<file path="src/rtl/axis_fifo_pkt.sv">
`default_nettype none
// ============================================================================
//  Module      : axis_fifo_pkt
//  Description : AXI-Stream synchronous FIFO with TLAST storage, fill-level
//                and packet-count reporting, almost-full/almost-empty
//                watermarks and an optional store-and-forward packet mode.
//
//  Parameters  : DEPTH          number of entries (power of two, >= 2)
//                WIDTH          tdata width in bits
//                PACKET_MODE    0 = cut-through, 1 = store-and-forward
//                AFULL_THRESH   almost_full when level >= this value
//                AEMPTY_THRESH  almost_empty when level <= this value
//
//  Ports       : clk, rst                 clock, async active-high reset
//                s_axis_tdata/tlast/tvalid/tready   write-side stream
//                m_axis_tdata/tlast/tvalid/tready   read-side stream
//                level        stored beat count, 0..DEPTH
//                pkt_count    complete packets stored (beats with tlast)
//                almost_full  level >= AFULL_THRESH
//                almost_empty level <= AEMPTY_THRESH
//
//  Revision    : 1.0  initial release
// ============================================================================
module axis_fifo_pkt #(
   parameter int DEPTH         = 16,
   parameter int WIDTH         = 8,
   parameter int PACKET_MODE   = 0,
   parameter int AFULL_THRESH  = DEPTH - 2,
   parameter int AEMPTY_THRESH = 2
) (
   input  logic                      clk,
   input  logic                      rst,

   input  logic [WIDTH-1:0]          s_axis_tdata,
   input  logic                      s_axis_tlast,
   input  logic                      s_axis_tvalid,
   output logic                      s_axis_tready,

   output logic [WIDTH-1:0]          m_axis_tdata,
   output logic                      m_axis_tlast,
   output logic                      m_axis_tvalid,
   input  logic                      m_axis_tready,

   output logic [$clog2(DEPTH):0]    level,
   output logic [$clog2(DEPTH):0]    pkt_count,
   output logic                      almost_full,
   output logic                      almost_empty
);

   // Pointers carry one extra MSB as a wrap bit so full and empty can be
   // told apart when the address bits coincide.
   localparam int                c_addr_w        = $clog2(DEPTH);
   localparam int                c_ptr_w         = c_addr_w + 1;
   localparam logic [c_ptr_w-1:0] c_ptr_one      = c_ptr_w'(1);
   localparam logic [c_ptr_w-1:0] c_afull_thresh = c_ptr_w'(AFULL_THRESH);
   localparam logic [c_ptr_w-1:0] c_aempty_thresh = c_ptr_w'(AEMPTY_THRESH);
   localparam logic              c_store_fwd     = (PACKET_MODE != 0);

   // Storage: each entry is {tlast, tdata}
   logic [WIDTH:0]       r_mem [DEPTH];

   logic [c_ptr_w-1:0]   r_wr_ptr;
   logic [c_ptr_w-1:0]   r_rd_ptr;
   logic [c_ptr_w-1:0]   r_pkt_count;
   logic                 r_draining;

   logic                 w_full;
   logic                 w_empty;
   logic                 w_wr;
   logic                 w_rd;
   logic                 w_wr_last;
   logic                 w_rd_last;
   logic                 w_pkt_ready;
   logic [c_ptr_w-1:0]   w_level;
   logic [WIDTH:0]       w_head;

   // ------------------------------------------------------------------
   // Status derived purely from registered pointers and counters
   // ------------------------------------------------------------------
   assign w_full  = (r_wr_ptr[c_addr_w-1:0] == r_rd_ptr[c_addr_w-1:0]) &&
                    (r_wr_ptr[c_addr_w]     != r_rd_ptr[c_addr_w]);
   assign w_empty = (r_wr_ptr == r_rd_ptr);
   assign w_level = r_wr_ptr - r_rd_ptr;

   assign level        = w_level;
   assign pkt_count    = r_pkt_count;
   assign almost_full  = (w_level >= c_afull_thresh);
   assign almost_empty = (w_level <= c_aempty_thresh);

   // ------------------------------------------------------------------
   // Write side: refuse while full even if a read is happening this
   // cycle, so tready never depends on the consumer.
   // ------------------------------------------------------------------
   assign s_axis_tready = !w_full && !rst;
   assign w_wr          = s_axis_tvalid && s_axis_tready;
   assign w_wr_last     = w_wr && s_axis_tlast;

   // ------------------------------------------------------------------
   // Read side: first-word-fall-through from the head entry.
   // In store-and-forward mode a beat is only presented once a whole
   // packet is buffered; a full FIFO releases an oversize packet
   // cut-through, and the draining flag keeps tvalid up until that
   // packet's tlast has left, even after full drops away.
   // ------------------------------------------------------------------
   assign w_head        = r_mem[r_rd_ptr[c_addr_w-1:0]];
   assign m_axis_tdata  = w_head[WIDTH-1:0];
   assign m_axis_tlast  = w_head[WIDTH];

   assign w_pkt_ready   = !c_store_fwd || (r_pkt_count != '0) || w_full || r_draining;
   assign m_axis_tvalid = !w_empty && w_pkt_ready;

   assign w_rd          = m_axis_tvalid && m_axis_tready;
   assign w_rd_last     = w_rd && m_axis_tlast;

   // ------------------------------------------------------------------
   // Data array: contents are don't-care after reset, so no reset here.
   // ------------------------------------------------------------------
   always_ff @(posedge clk) begin
      if (w_wr) begin
         r_mem[r_wr_ptr[c_addr_w-1:0]] <= {s_axis_tlast, s_axis_tdata};
      end
   end

   // ------------------------------------------------------------------
   // Pointers
   // ------------------------------------------------------------------
   always_ff @(posedge clk or posedge rst) begin
      if (rst) begin
         r_wr_ptr <= '0;
         r_rd_ptr <= '0;
      end else begin
         if (w_wr) begin
            r_wr_ptr <= r_wr_ptr + c_ptr_one;
         end
         if (w_rd) begin
            r_rd_ptr <= r_rd_ptr + c_ptr_one;
         end
      end
   end

   // ------------------------------------------------------------------
   // Complete-packet counter. It can never exceed DEPTH because every
   // counted packet occupies at least one stored entry.
   // ------------------------------------------------------------------
   always_ff @(posedge clk or posedge rst) begin
      if (rst) begin
         r_pkt_count <= '0;
      end else begin
         case ({w_wr_last, w_rd_last})
            2'b10:   r_pkt_count <= r_pkt_count + c_ptr_one;
            2'b01:   r_pkt_count <= r_pkt_count - c_ptr_one;
            default: r_pkt_count <= r_pkt_count;
         endcase
      end
   end

   // ------------------------------------------------------------------
   // Draining flag: set by a non-last read, cleared by a tlast read.
   // ------------------------------------------------------------------
   always_ff @(posedge clk or posedge rst) begin
      if (rst) begin
         r_draining <= 1'b0;
      end else if (w_rd) begin
         r_draining <= !m_axis_tlast;
      end
   end

endmodule
`default_nettype wire

</file>
<file path="config.mk">
export PLATFORM = ihp-sg13g2
export DESIGN_NAME = axis_fifo_pkt
export DESIGN_NICKNAME = d
export VERILOG_FILES = /design/src/rtl/axis_fifo_pkt.sv
export SDC_FILE = /design/constraint.sdc
export NUM_CORES = 1
export LEC_CHECK = 0
export BUFFER_PORTS_ARGS = -buffer_cell sg13g2_buf_2
export CAP_MARGIN = 20
export CORE_ASPECT_RATIO = 1.1
export CORE_UTILIZATION = 45
export DETAILED_ROUTE_END_ITERATION = 16
export GPL_ROUTABILITY_DRIVEN = 0
export PLACE_DENSITY = 0.66
export SETUP_SLACK_MARGIN = 0.5
export SYNTH_ARGS = -nofsm -noshare
export SYNTH_HDL_FRONTEND = slang
export SYNTH_SLANG_ARGS = --single-unit
</file>
<file path="constraint.sdc">
create_clock -name clk -period 1.45 [get_ports clk]
set_clock_uncertainty 0.1 [all_clocks]
set_input_delay 0 -clock clk [delete_from_list [all_inputs] [get_ports clk]]
set_output_delay 0 -clock clk [all_outputs]
set_load 0.005 [all_outputs]
</file>
### Word-level counts from Yosys, hierarchy flattened

Memory sizes are Yosys's and may differ from the RTL's.
Index checks and enable logic that the tools add are counted.

| storage, ports and cells | value |
|---|---|
| register bits | 15 |
| output and inout port bits | 23 |
| input port bits | 13 |
| logic and storage cells | 29 |
| bits in writable memories | 144 |
| memories kept | 1 |

| operators by class | value |
|---|---|
| reductions and logical operators | 10 |
| $lt $le $gt $ge | 2 |
| muxes and demuxes | 3 |
| equal/unequal tests | 5 |
| add/sub/neg operators | 5 |

Memories:

| memory | depth | bits a word | read ports | clocked after memory_dff | write ports | line | source |
|---|---|---|---|---|---|---|---|
| r_mem | 16 | 9 | 1 | 0 | 1 | 60 | `logic [WIDTH:0] r_mem [DEPTH];` |

Operators by type and width:

| kind | count |
|---|---|
| 5-bit by 1-bit adder with 5-bit output (second input constant) | 3 |
| 5-bit one-hot mux with 2 select lines | 1 |
| 1-bit logical AND | 6 |
| 5-bit equality test | 1 |
| 5-bit by 4-bit >= comparator with 1-bit output (second input constant) | 1 |
| 5-bit by 2-bit less-or-equal comparator with 1-bit output (second input constant) | 1 |
| 5-bit by 1-bit subtractor with 5-bit output (second input constant) | 1 |
| 5-bit subtractor | 1 |
| 4-bit equality test | 1 |
| 1-bit logical NOT | 3 |
| 2-bit by 1-bit equality test with 1-bit output (second input constant) | 1 |
| 2-bit equality test (second input constant) | 1 |
| 1-bit two-way mux | 2 |
| 2-bit nonzero test | 1 |
| 1-bit inequality test | 1 |

### Logic depth before layout (Yosys ltp)

Gate-level depths: netlist (run 1).

| logic depth | value |
|---|---|
| word-level depth | 8 |
| mapped depth | 9 |

### Worst setup path after synthesis (run 1)

OpenSTA, ideal clock, no wires.

| timing | value |
|---|---|
| path type | register to register |
| start point | reg r_wr_ptr[3] |
| end point | mem r_mem[6][8] (netlist name) |
| period minus slack after synthesis | 1.396 ns |
| data required time | 1.228 ns |
| data arrival time | 1.174 ns |
| cell stages (with the launch flop) | 10 |
| slack | 0.054 ns |
| path buffers | 3 |
| path through | dfrbpq_1 -> buf_8 -> xnor2_1 -> and4_1 -> buf_8 -> a21oi_2 -> and3_2 -> nor2b_2 -> buf_8 -> mux2_1 |

| between the ends | value |
|---|---|
| cells in the longest elaborated chain, start to end | 7 |

RTL lines:

| item | line | source |
|---|---|---|
| from (decl) | 62 | `logic [c_ptr_w-1:0] r_wr_ptr;` |
| from (signal assigned) | 133 | `r_wr_ptr <= r_wr_ptr + c_ptr_one;` |
| 4-bit equality test | 80 | `assign w_full = (r_wr_ptr[c_addr_w-1:0] == r_rd_ptr[c_addr_w-1:0]) &&` |
| 1-bit logical AND | 80 |  |
| 1-bit logical NOT | 94 | `assign s_axis_tready = !w_full && !rst;` |
| 1-bit logical AND | 94 |  |
| 1-bit logical AND | 95 | `assign w_wr = s_axis_tvalid && s_axis_tready;` |
| 1-bit two-way mux | 119 | `if (w_wr) begin` |
| 1-bit two-way mux (implied by the code) | 120 | `r_mem[r_wr_ptr[c_addr_w-1:0]] <= {s_axis_tlast, s_axis_tdata};` |
| to (decl) | 60 |  |

Parallel ways exist; a longest one is shown, timed or not.

### Worst setup path in the final report (run 1)

| timing | value |
|---|---|
| start point | reg r_rd_ptr[1] |
| end point | out almost_empty |

| between the ends | value |
|---|---|
| cells in the longest elaborated chain, start to end | 2 |

RTL lines:

| item | line | source |
|---|---|---|
| from (decl) | 63 | `logic [c_ptr_w-1:0] r_rd_ptr;` |
| from (signal assigned) | 136 | `r_rd_ptr <= r_rd_ptr + c_ptr_one;` |
| 5-bit subtractor | 83 | `assign w_level = r_wr_ptr - r_rd_ptr;` |
| 5-bit by 2-bit less-or-equal comparator with 1-bit output | 88 | `assign almost_empty = (w_level <= c_aempty_thresh);` |
| to (decl) | 47 | `output logic almost_empty` |

Every way passes these cells.

==> flow_summary.toml, run 1 <==
[status]
status = "complete, but fails checks"
violations = "hold timing, fanout limit, setup timing"

[sta]
tightest_slew_ns = 0.370
final-max-slew-violation-count = 0
post-route-period-util = 1.13
hold_ws_ns = -0.0306
fin_crit_ns = 1.64
setup_violations = 171
layout_setup_ws_ns = -0.189
fanout_violations = 1
max_slew_margin = 0.852
fmax_ghz = 0.610
grt_setup_unrepaired = "yes"
hold_viol = 2

[setup_path]
crit_path_top_delay_cell = "dfrbpq_2"
cp.depth = 9
path_max_fanout = 4
end_kind = "output port"
critPathArrivalTime_ns = 1.54
r2r_setup_slack_ns = -0.18
crit_family = "compound AO/OA/AOI/OAI gates"
worstSetupPathType = "reg -> out"
r2r_start = "r_rd_ptr[1]"
cp_data_required_time_ns = 1.35
path_cells = "buf_8 -> nand2b_1 -> a221oi_1 -> buf_1 -> o21ai_1 -> a21oi_2 -> xnor2_1 -> nor4_2 -> buf_2"
reg2regPathDepth = 10
reg2reg_to = "r_mem[7][3]"
cp_num_buf_inv = 3
worstSetupStartpointType = "register"
cpPeakStageDelay_ns = 0.19

[min_path]
hold_path_class = "in -> reg"
min_to = "r_wr_ptr[0]"
worstHoldStart = "s_axis_tvalid"
hold_depth = 6

[cts]
clock-root-buffer = "buf_8"
ctsHoldBuffers = 12
clk_pin_slew_ns = 0.03
cts.htree.levels = 5
cts_buffers = 49
insertion_delay_ns = 0.38
numClockSinks = 159
cts_tree = "done"
clock_path_buffers = 3

[yosys]
synth_xor_area_frac = 0.0260
synth_warnings = 1
synth_compound_gate_area_share = 0.00676
synthCells = 503
synth_top_cell_area_share = 0.558
seq_area_frac_synth = 0.558
ys.flop_type = "dfrbpq_1"
ys_types = 31
ys_seq_elements = 159
synth_area_um2 = 14000
netlist_top_cells_area = "dfrbpq_1 (56%), mux2_1 (19%), mux4_1 (12%), buf_8 (3.5%), xnor2_1 (2.0%)"
syn_area_per_cell_um2 = 27.7
synth_comb_area_leader = "multiplexers"
synth-simple-area-share = 0.0390
muxShareOfSynthArea = 0.315
yosysTopAreaCell = "dfrbpq_1"

[finish]
fin_nets = 834
final_common_cell = "dfrbpq_1"
fin_cells = 821
syn_to_final_growth_pct = 32.7
final_cell_mix = "dfrbpq_1 (154), mux2_1 (148), tiehi (144)"
drive_above_1_share = 0.247
n_antenna_cell = 0
final_util = 0.609

[global_routing]
grt_max_degree = 17
grt_pass1_vias = 5255
grt_antenna_before_repair = 0
grt_usage = 0.0785
grt_overflow = 0
grt_first_pass_wirelength_um = 38900

[placement]
dp.cells = 721
post-dp-hpwl_um = 17800
portBuffers = 35
pre_cts_slack_ns = -0.0867

[detailed_routing]
drt_iter0_markers = 206
drc_errors = 0
routed_wirelength_um = 25800
detail_route.wl_per_cell_um = 31.4
first_pass_iters = 4
drtAntennaViolNets = 0
routed_via_density = 5.80
vias = 4765

[die]
die_x_um = 203
ios = 36
core-area_um2 = 30400
start_util = 0.459
row_count = 48
die_area_um2 = 44600
num_tap_cells = 0
die_h_um = 220

[pwr]
peakVddDrop_v = 0.0126
powerDensity_nw_per_um2 = 1110
p_leak_nw = 913
p_total_mw = 20.6

[flow_run]
maxCapViolCount = 0
flip-flops by register name, summed over array words and instances, names as in the netlist:
name,count
r_mem,144
pkt_count,5
r_rd_ptr,5
r_wr_ptr,5
what timing repair did:
action / in CTS / in global routing
setup buffers: 25 / 12
pin swaps: 20 / 16
resized for setup: 91 / 21
setup endpoints to repair: 177 / 177
hold endpoints to repair: 119 / 3
report_power, final:
part	internal [mW]	switching, mW	total, mW
combinational	4.29	2.40	6.68
clock	3.28	1.46	4.74
sequential	8.53	0.675	9.21
total	16.1	4.53	20.6
layout make-up:
type,instances,area (um^2)
clock buffers,50,1510
clock inverters,1,5.44
fillers,1411,11900
inverters,6,36.3
multi-input cells,286,5510
flip-flops and latches,159,7800
tie cells,144,1050
repair buffers,175,2610
worst max-delay path by stage:
stage | end | slack, ns | startpoint
2_1_floorplan | r_mem[6][8] | 0.06 | r_rd_ptr[2]
5_1_grt | almost_empty | -0.31 | r_rd_ptr[1]
3_3_place_gp | m_axis_tdata[5] | -0.05 | r_rd_ptr[1]
3_5_place_dp | r_mem[7][3] | -0.09 | r_rd_ptr[0]
4_1_cts | almost_empty | -0.17 | r_rd_ptr[1]
6_report | almost_empty | -0.19 | r_rd_ptr[1]
cell families (layout without fill, tap and decap cells):
family                    count (synthesis)  count (layout)
DFF                                     159             159
and+or+nand+nor                          60              60
buffers and inverters                    57             232
other                                     1             144
xor gates and xnor gates                 25              25
muxes                                   193             193
AOI/OAI and AO/OA                         8               8
through the flow:
stage               setup TNS [ns]  cell area, um^2
global route                -33.44            18500
detailed placement           -2.74            15700
finish                      -18.39            18500
floorplan                        0            15100
global placement           -0.0955            15700
CTS                          -4.29            18300
tightest hold or removal path: cells and delay by family:
| family | cells | cell delay [ns] |
|---|---|---|
| AOI/OAI and AO/OA | 1 | 0.05 |
| and+or+nand+nor | 1 | 0.10 |
| buffers and inverters | 3 | 0.18 |
| xor gates and xnor gates | 1 | 0.06 |
per-layer routing:
metal   vias to the layer above  track usage  wire [um]  part of all wire
Metal3                       86        0.123      11100              0.43
Metal4                        0      0.00475        842             0.033
Metal1                     2501            -          -                 -
Metal2                     2178        0.195      13900              0.54
Metal5                        -            0          0                 0
cells in the mapped netlist, drive strengths merged (2+ instances only):
master and instances:
a21oi 6, and2 6, and3 2, and4 2
buf 51, dfrbpq 159, inv 6, mux2 148
mux4 45, nand2 13, nand2b 6, nand3 6
nand4 2, nor2 12, nor2b 6, xnor2 19
xor2 6
Note: power is estimated with default switching activity, not from simulation.
==> inputs of run 2 (changes only) <==
CORE_UTILIZATION = 40   (was 45)
CTS_CLUSTER_DIAMETER = 80   (was unset)
PLACE_DENSITY = unset   (was 0.66)
==> flow_summary.toml, run 2 (synthesis gave the netlist of run 1 again) <==
[finish]
largest_reg_flops = 144
drive_above_1_share = 0.247
n_antenna_cell = 0
fin_nets = 838
final_cell_mix = "dfrbpq_1 (154), mux2_1 (148), tiehi (144)"
final_area_um2 = 18700
syn_to_final_growth_pct = 33.8
final_common_cell = "dfrbpq_1"
n_fill_cell = 1699
final_util = 0.545

[detailed_routing]
detail_route.wl_per_cell_um = 30.6
routed_via_density = 5.73
vias = 4726
wl_metal2_um = 14700
routed_wirelength_um = 25200
metal4_length_um = 364
drc_errors = 0
drt_iter0_markers = 243
drtAntennaViolNets = 0
dr_wl_metal3_um = 10200
first_pass_iters = 4

[cts]
cts_tree = "done"
cts.htree.levels = 5
ctsHoldBuffers = 11
clock_path_buffers = 3
clock-root-buffer = "buf_8"
insertion_delay_ns = 0.37
numClockSinks = 159
clk_pin_slew_ns = 0.03
cts_buffers = 49

[flow_run]
maxCapViolCount = 0

[placement]
post-dp-hpwl_um = 17600
dpl_cell_area_um2 = 15600
portBuffers = 35

[setup_path]
r2r_start = "r_rd_ptr[0]"
cp-startpoint = "r_rd_ptr[1]"
cp_data_required_time_ns = 1.35
worstSetupStartpointType = "register"
path_max_fanout = 5
end_kind = "output port"
critPathArrivalTime_ns = 1.53
worstSetupPathType = "reg -> out"
r2r_setup_slack_ns = -0.15
reg2reg_to = "r_mem[6][4]"
reg2regPathDepth = 9

[global_routing]
grt_first_pass_wirelength_um = 38400
grt_pass1_vias = 5287
grt_antenna_before_repair = 0
grt_overflow = 0
grt_usage = 0.0690
grt_max_degree = 17

[pwr]
p_total_mw = 20.8
p_leak_nw = 1150
peakVddDrop_v = 0.00927
powerDensity_nw_per_um2 = 1120

[sta]
setup_violations = 166
fanout_violations = 1
layout_setup_ws_ns = -0.181
fin_crit_ns = 1.63
fmax_ghz = 0.613
tightest_slew_ns = 0.235
hold_viol = 1
final-max-slew-violation-count = 0
hold_ws_ns = -0.0459
max_slew_margin = 0.906
grt_setup_unrepaired = "yes"
post-route-period-util = 1.12

[die]
die_area_um2 = 49200
die_x_um = 213
core-area_um2 = 34200
row_count = 51
die_h_um = 231
start_util = 0.408
num_tap_cells = 0
ios = 36

[status]
violations = "hold timing, fanout limit, setup timing"
status = "complete, but fails checks"

[min_path]
hold_depth = 6
hold_path_class = "in -> reg"
min_to = "r_wr_ptr[0]"
worstHoldStart = "s_axis_tvalid"
[run 2: how the worst max path moves through the flow]
| stage | endpoint | slack (ns) | cells past startpoint |
|---|---|---|---|
| 2_1_floorplan | r_mem[6][8] | 0.06 | 9 |
| 3_3_place_gp | almost_empty | -0.002 | 8 |
| 3_5_place_dp | almost_empty | -0.06 | 8 |
| 4_1_cts | almost_full | -0.20 | 8 |
| 5_1_grt | almost_full | -0.29 | 9 |
| 6_report | almost_full | -0.18 | 9 |
[run 2: cell type report]
| type | count | area [um^2] | area share |
|---|---|---|---|
| Clock inverter | 1 | 5.44 | 0.000291 |
| Tie cell | 144 | 1050 | 0.0560 |
| Sequential cell | 159 | 7800 | 0.418 |
| Inverter | 6 | 34.5 | 0.00185 |
| Timing Repair Buffer | 179 | 2770 | 0.148 |
| Clock buffer | 50 | 1510 | 0.0809 |
| Multi-Input combinational cell | 286 | 5520 | 0.295 |
[run 2: critical path, stage by stage (launching register included)]
cell and delay (ns):
dfrbpq_2 0.19, buf_8 0.07, nand2b_2 0.11, a221oi_1 0.21, buf_1 0.13, nor3_2 0.04
a21oi_2 0.07, xnor2_1 0.15, nand2b_1 0.12, buf_2 0.08
[run 2: metal layers]
metal / vias up / global-route usage / share of wire
Metal1: 2495 / - / -
Metal4: 0 / 0.000967 / 0.014
Metal2: 2190 / 0.180 / 0.58
Metal5: - / 0 / 0
Metal3: 41 / 0.102 / 0.40
[run 2: per-stage QoR]
stage / TNS (ns) / instances / hold WS [ns] / setup WS, ns
after global placement: -0.00154 / 715 / 0.0697 / -0.00154
after floorplan: 0 / 646 / -0.0751 / 0.0573
after detailed placement: -0.289 / 715 / 0.0700 / -0.0581
after CTS: -1.77 / 808 / -0.141 / -0.204
final: -11.46 / 825 / -0.0459 / -0.181
after global routing: -24.33 / 825 / -0.0541 / -0.289
[run 2: power breakdown]
| group | internal [mW] | switching [mW] |
|---|---|---|
| combinational | 4.51 | 2.37 |
| clock | 3.28 | 1.46 |
| sequential | 8.54 | 0.684 |
| total | 16.3 | 4.52 |
[run 2: what timing repair did]
action                                 4_1_cts  5_1_grt
setup endpoints to repair                  177      177
pin swaps                                   17       13
setup buffers                               31       17
resized for setup                           85       37
endpoints found under the hold margin      112        1
gates cloned                                 0        0
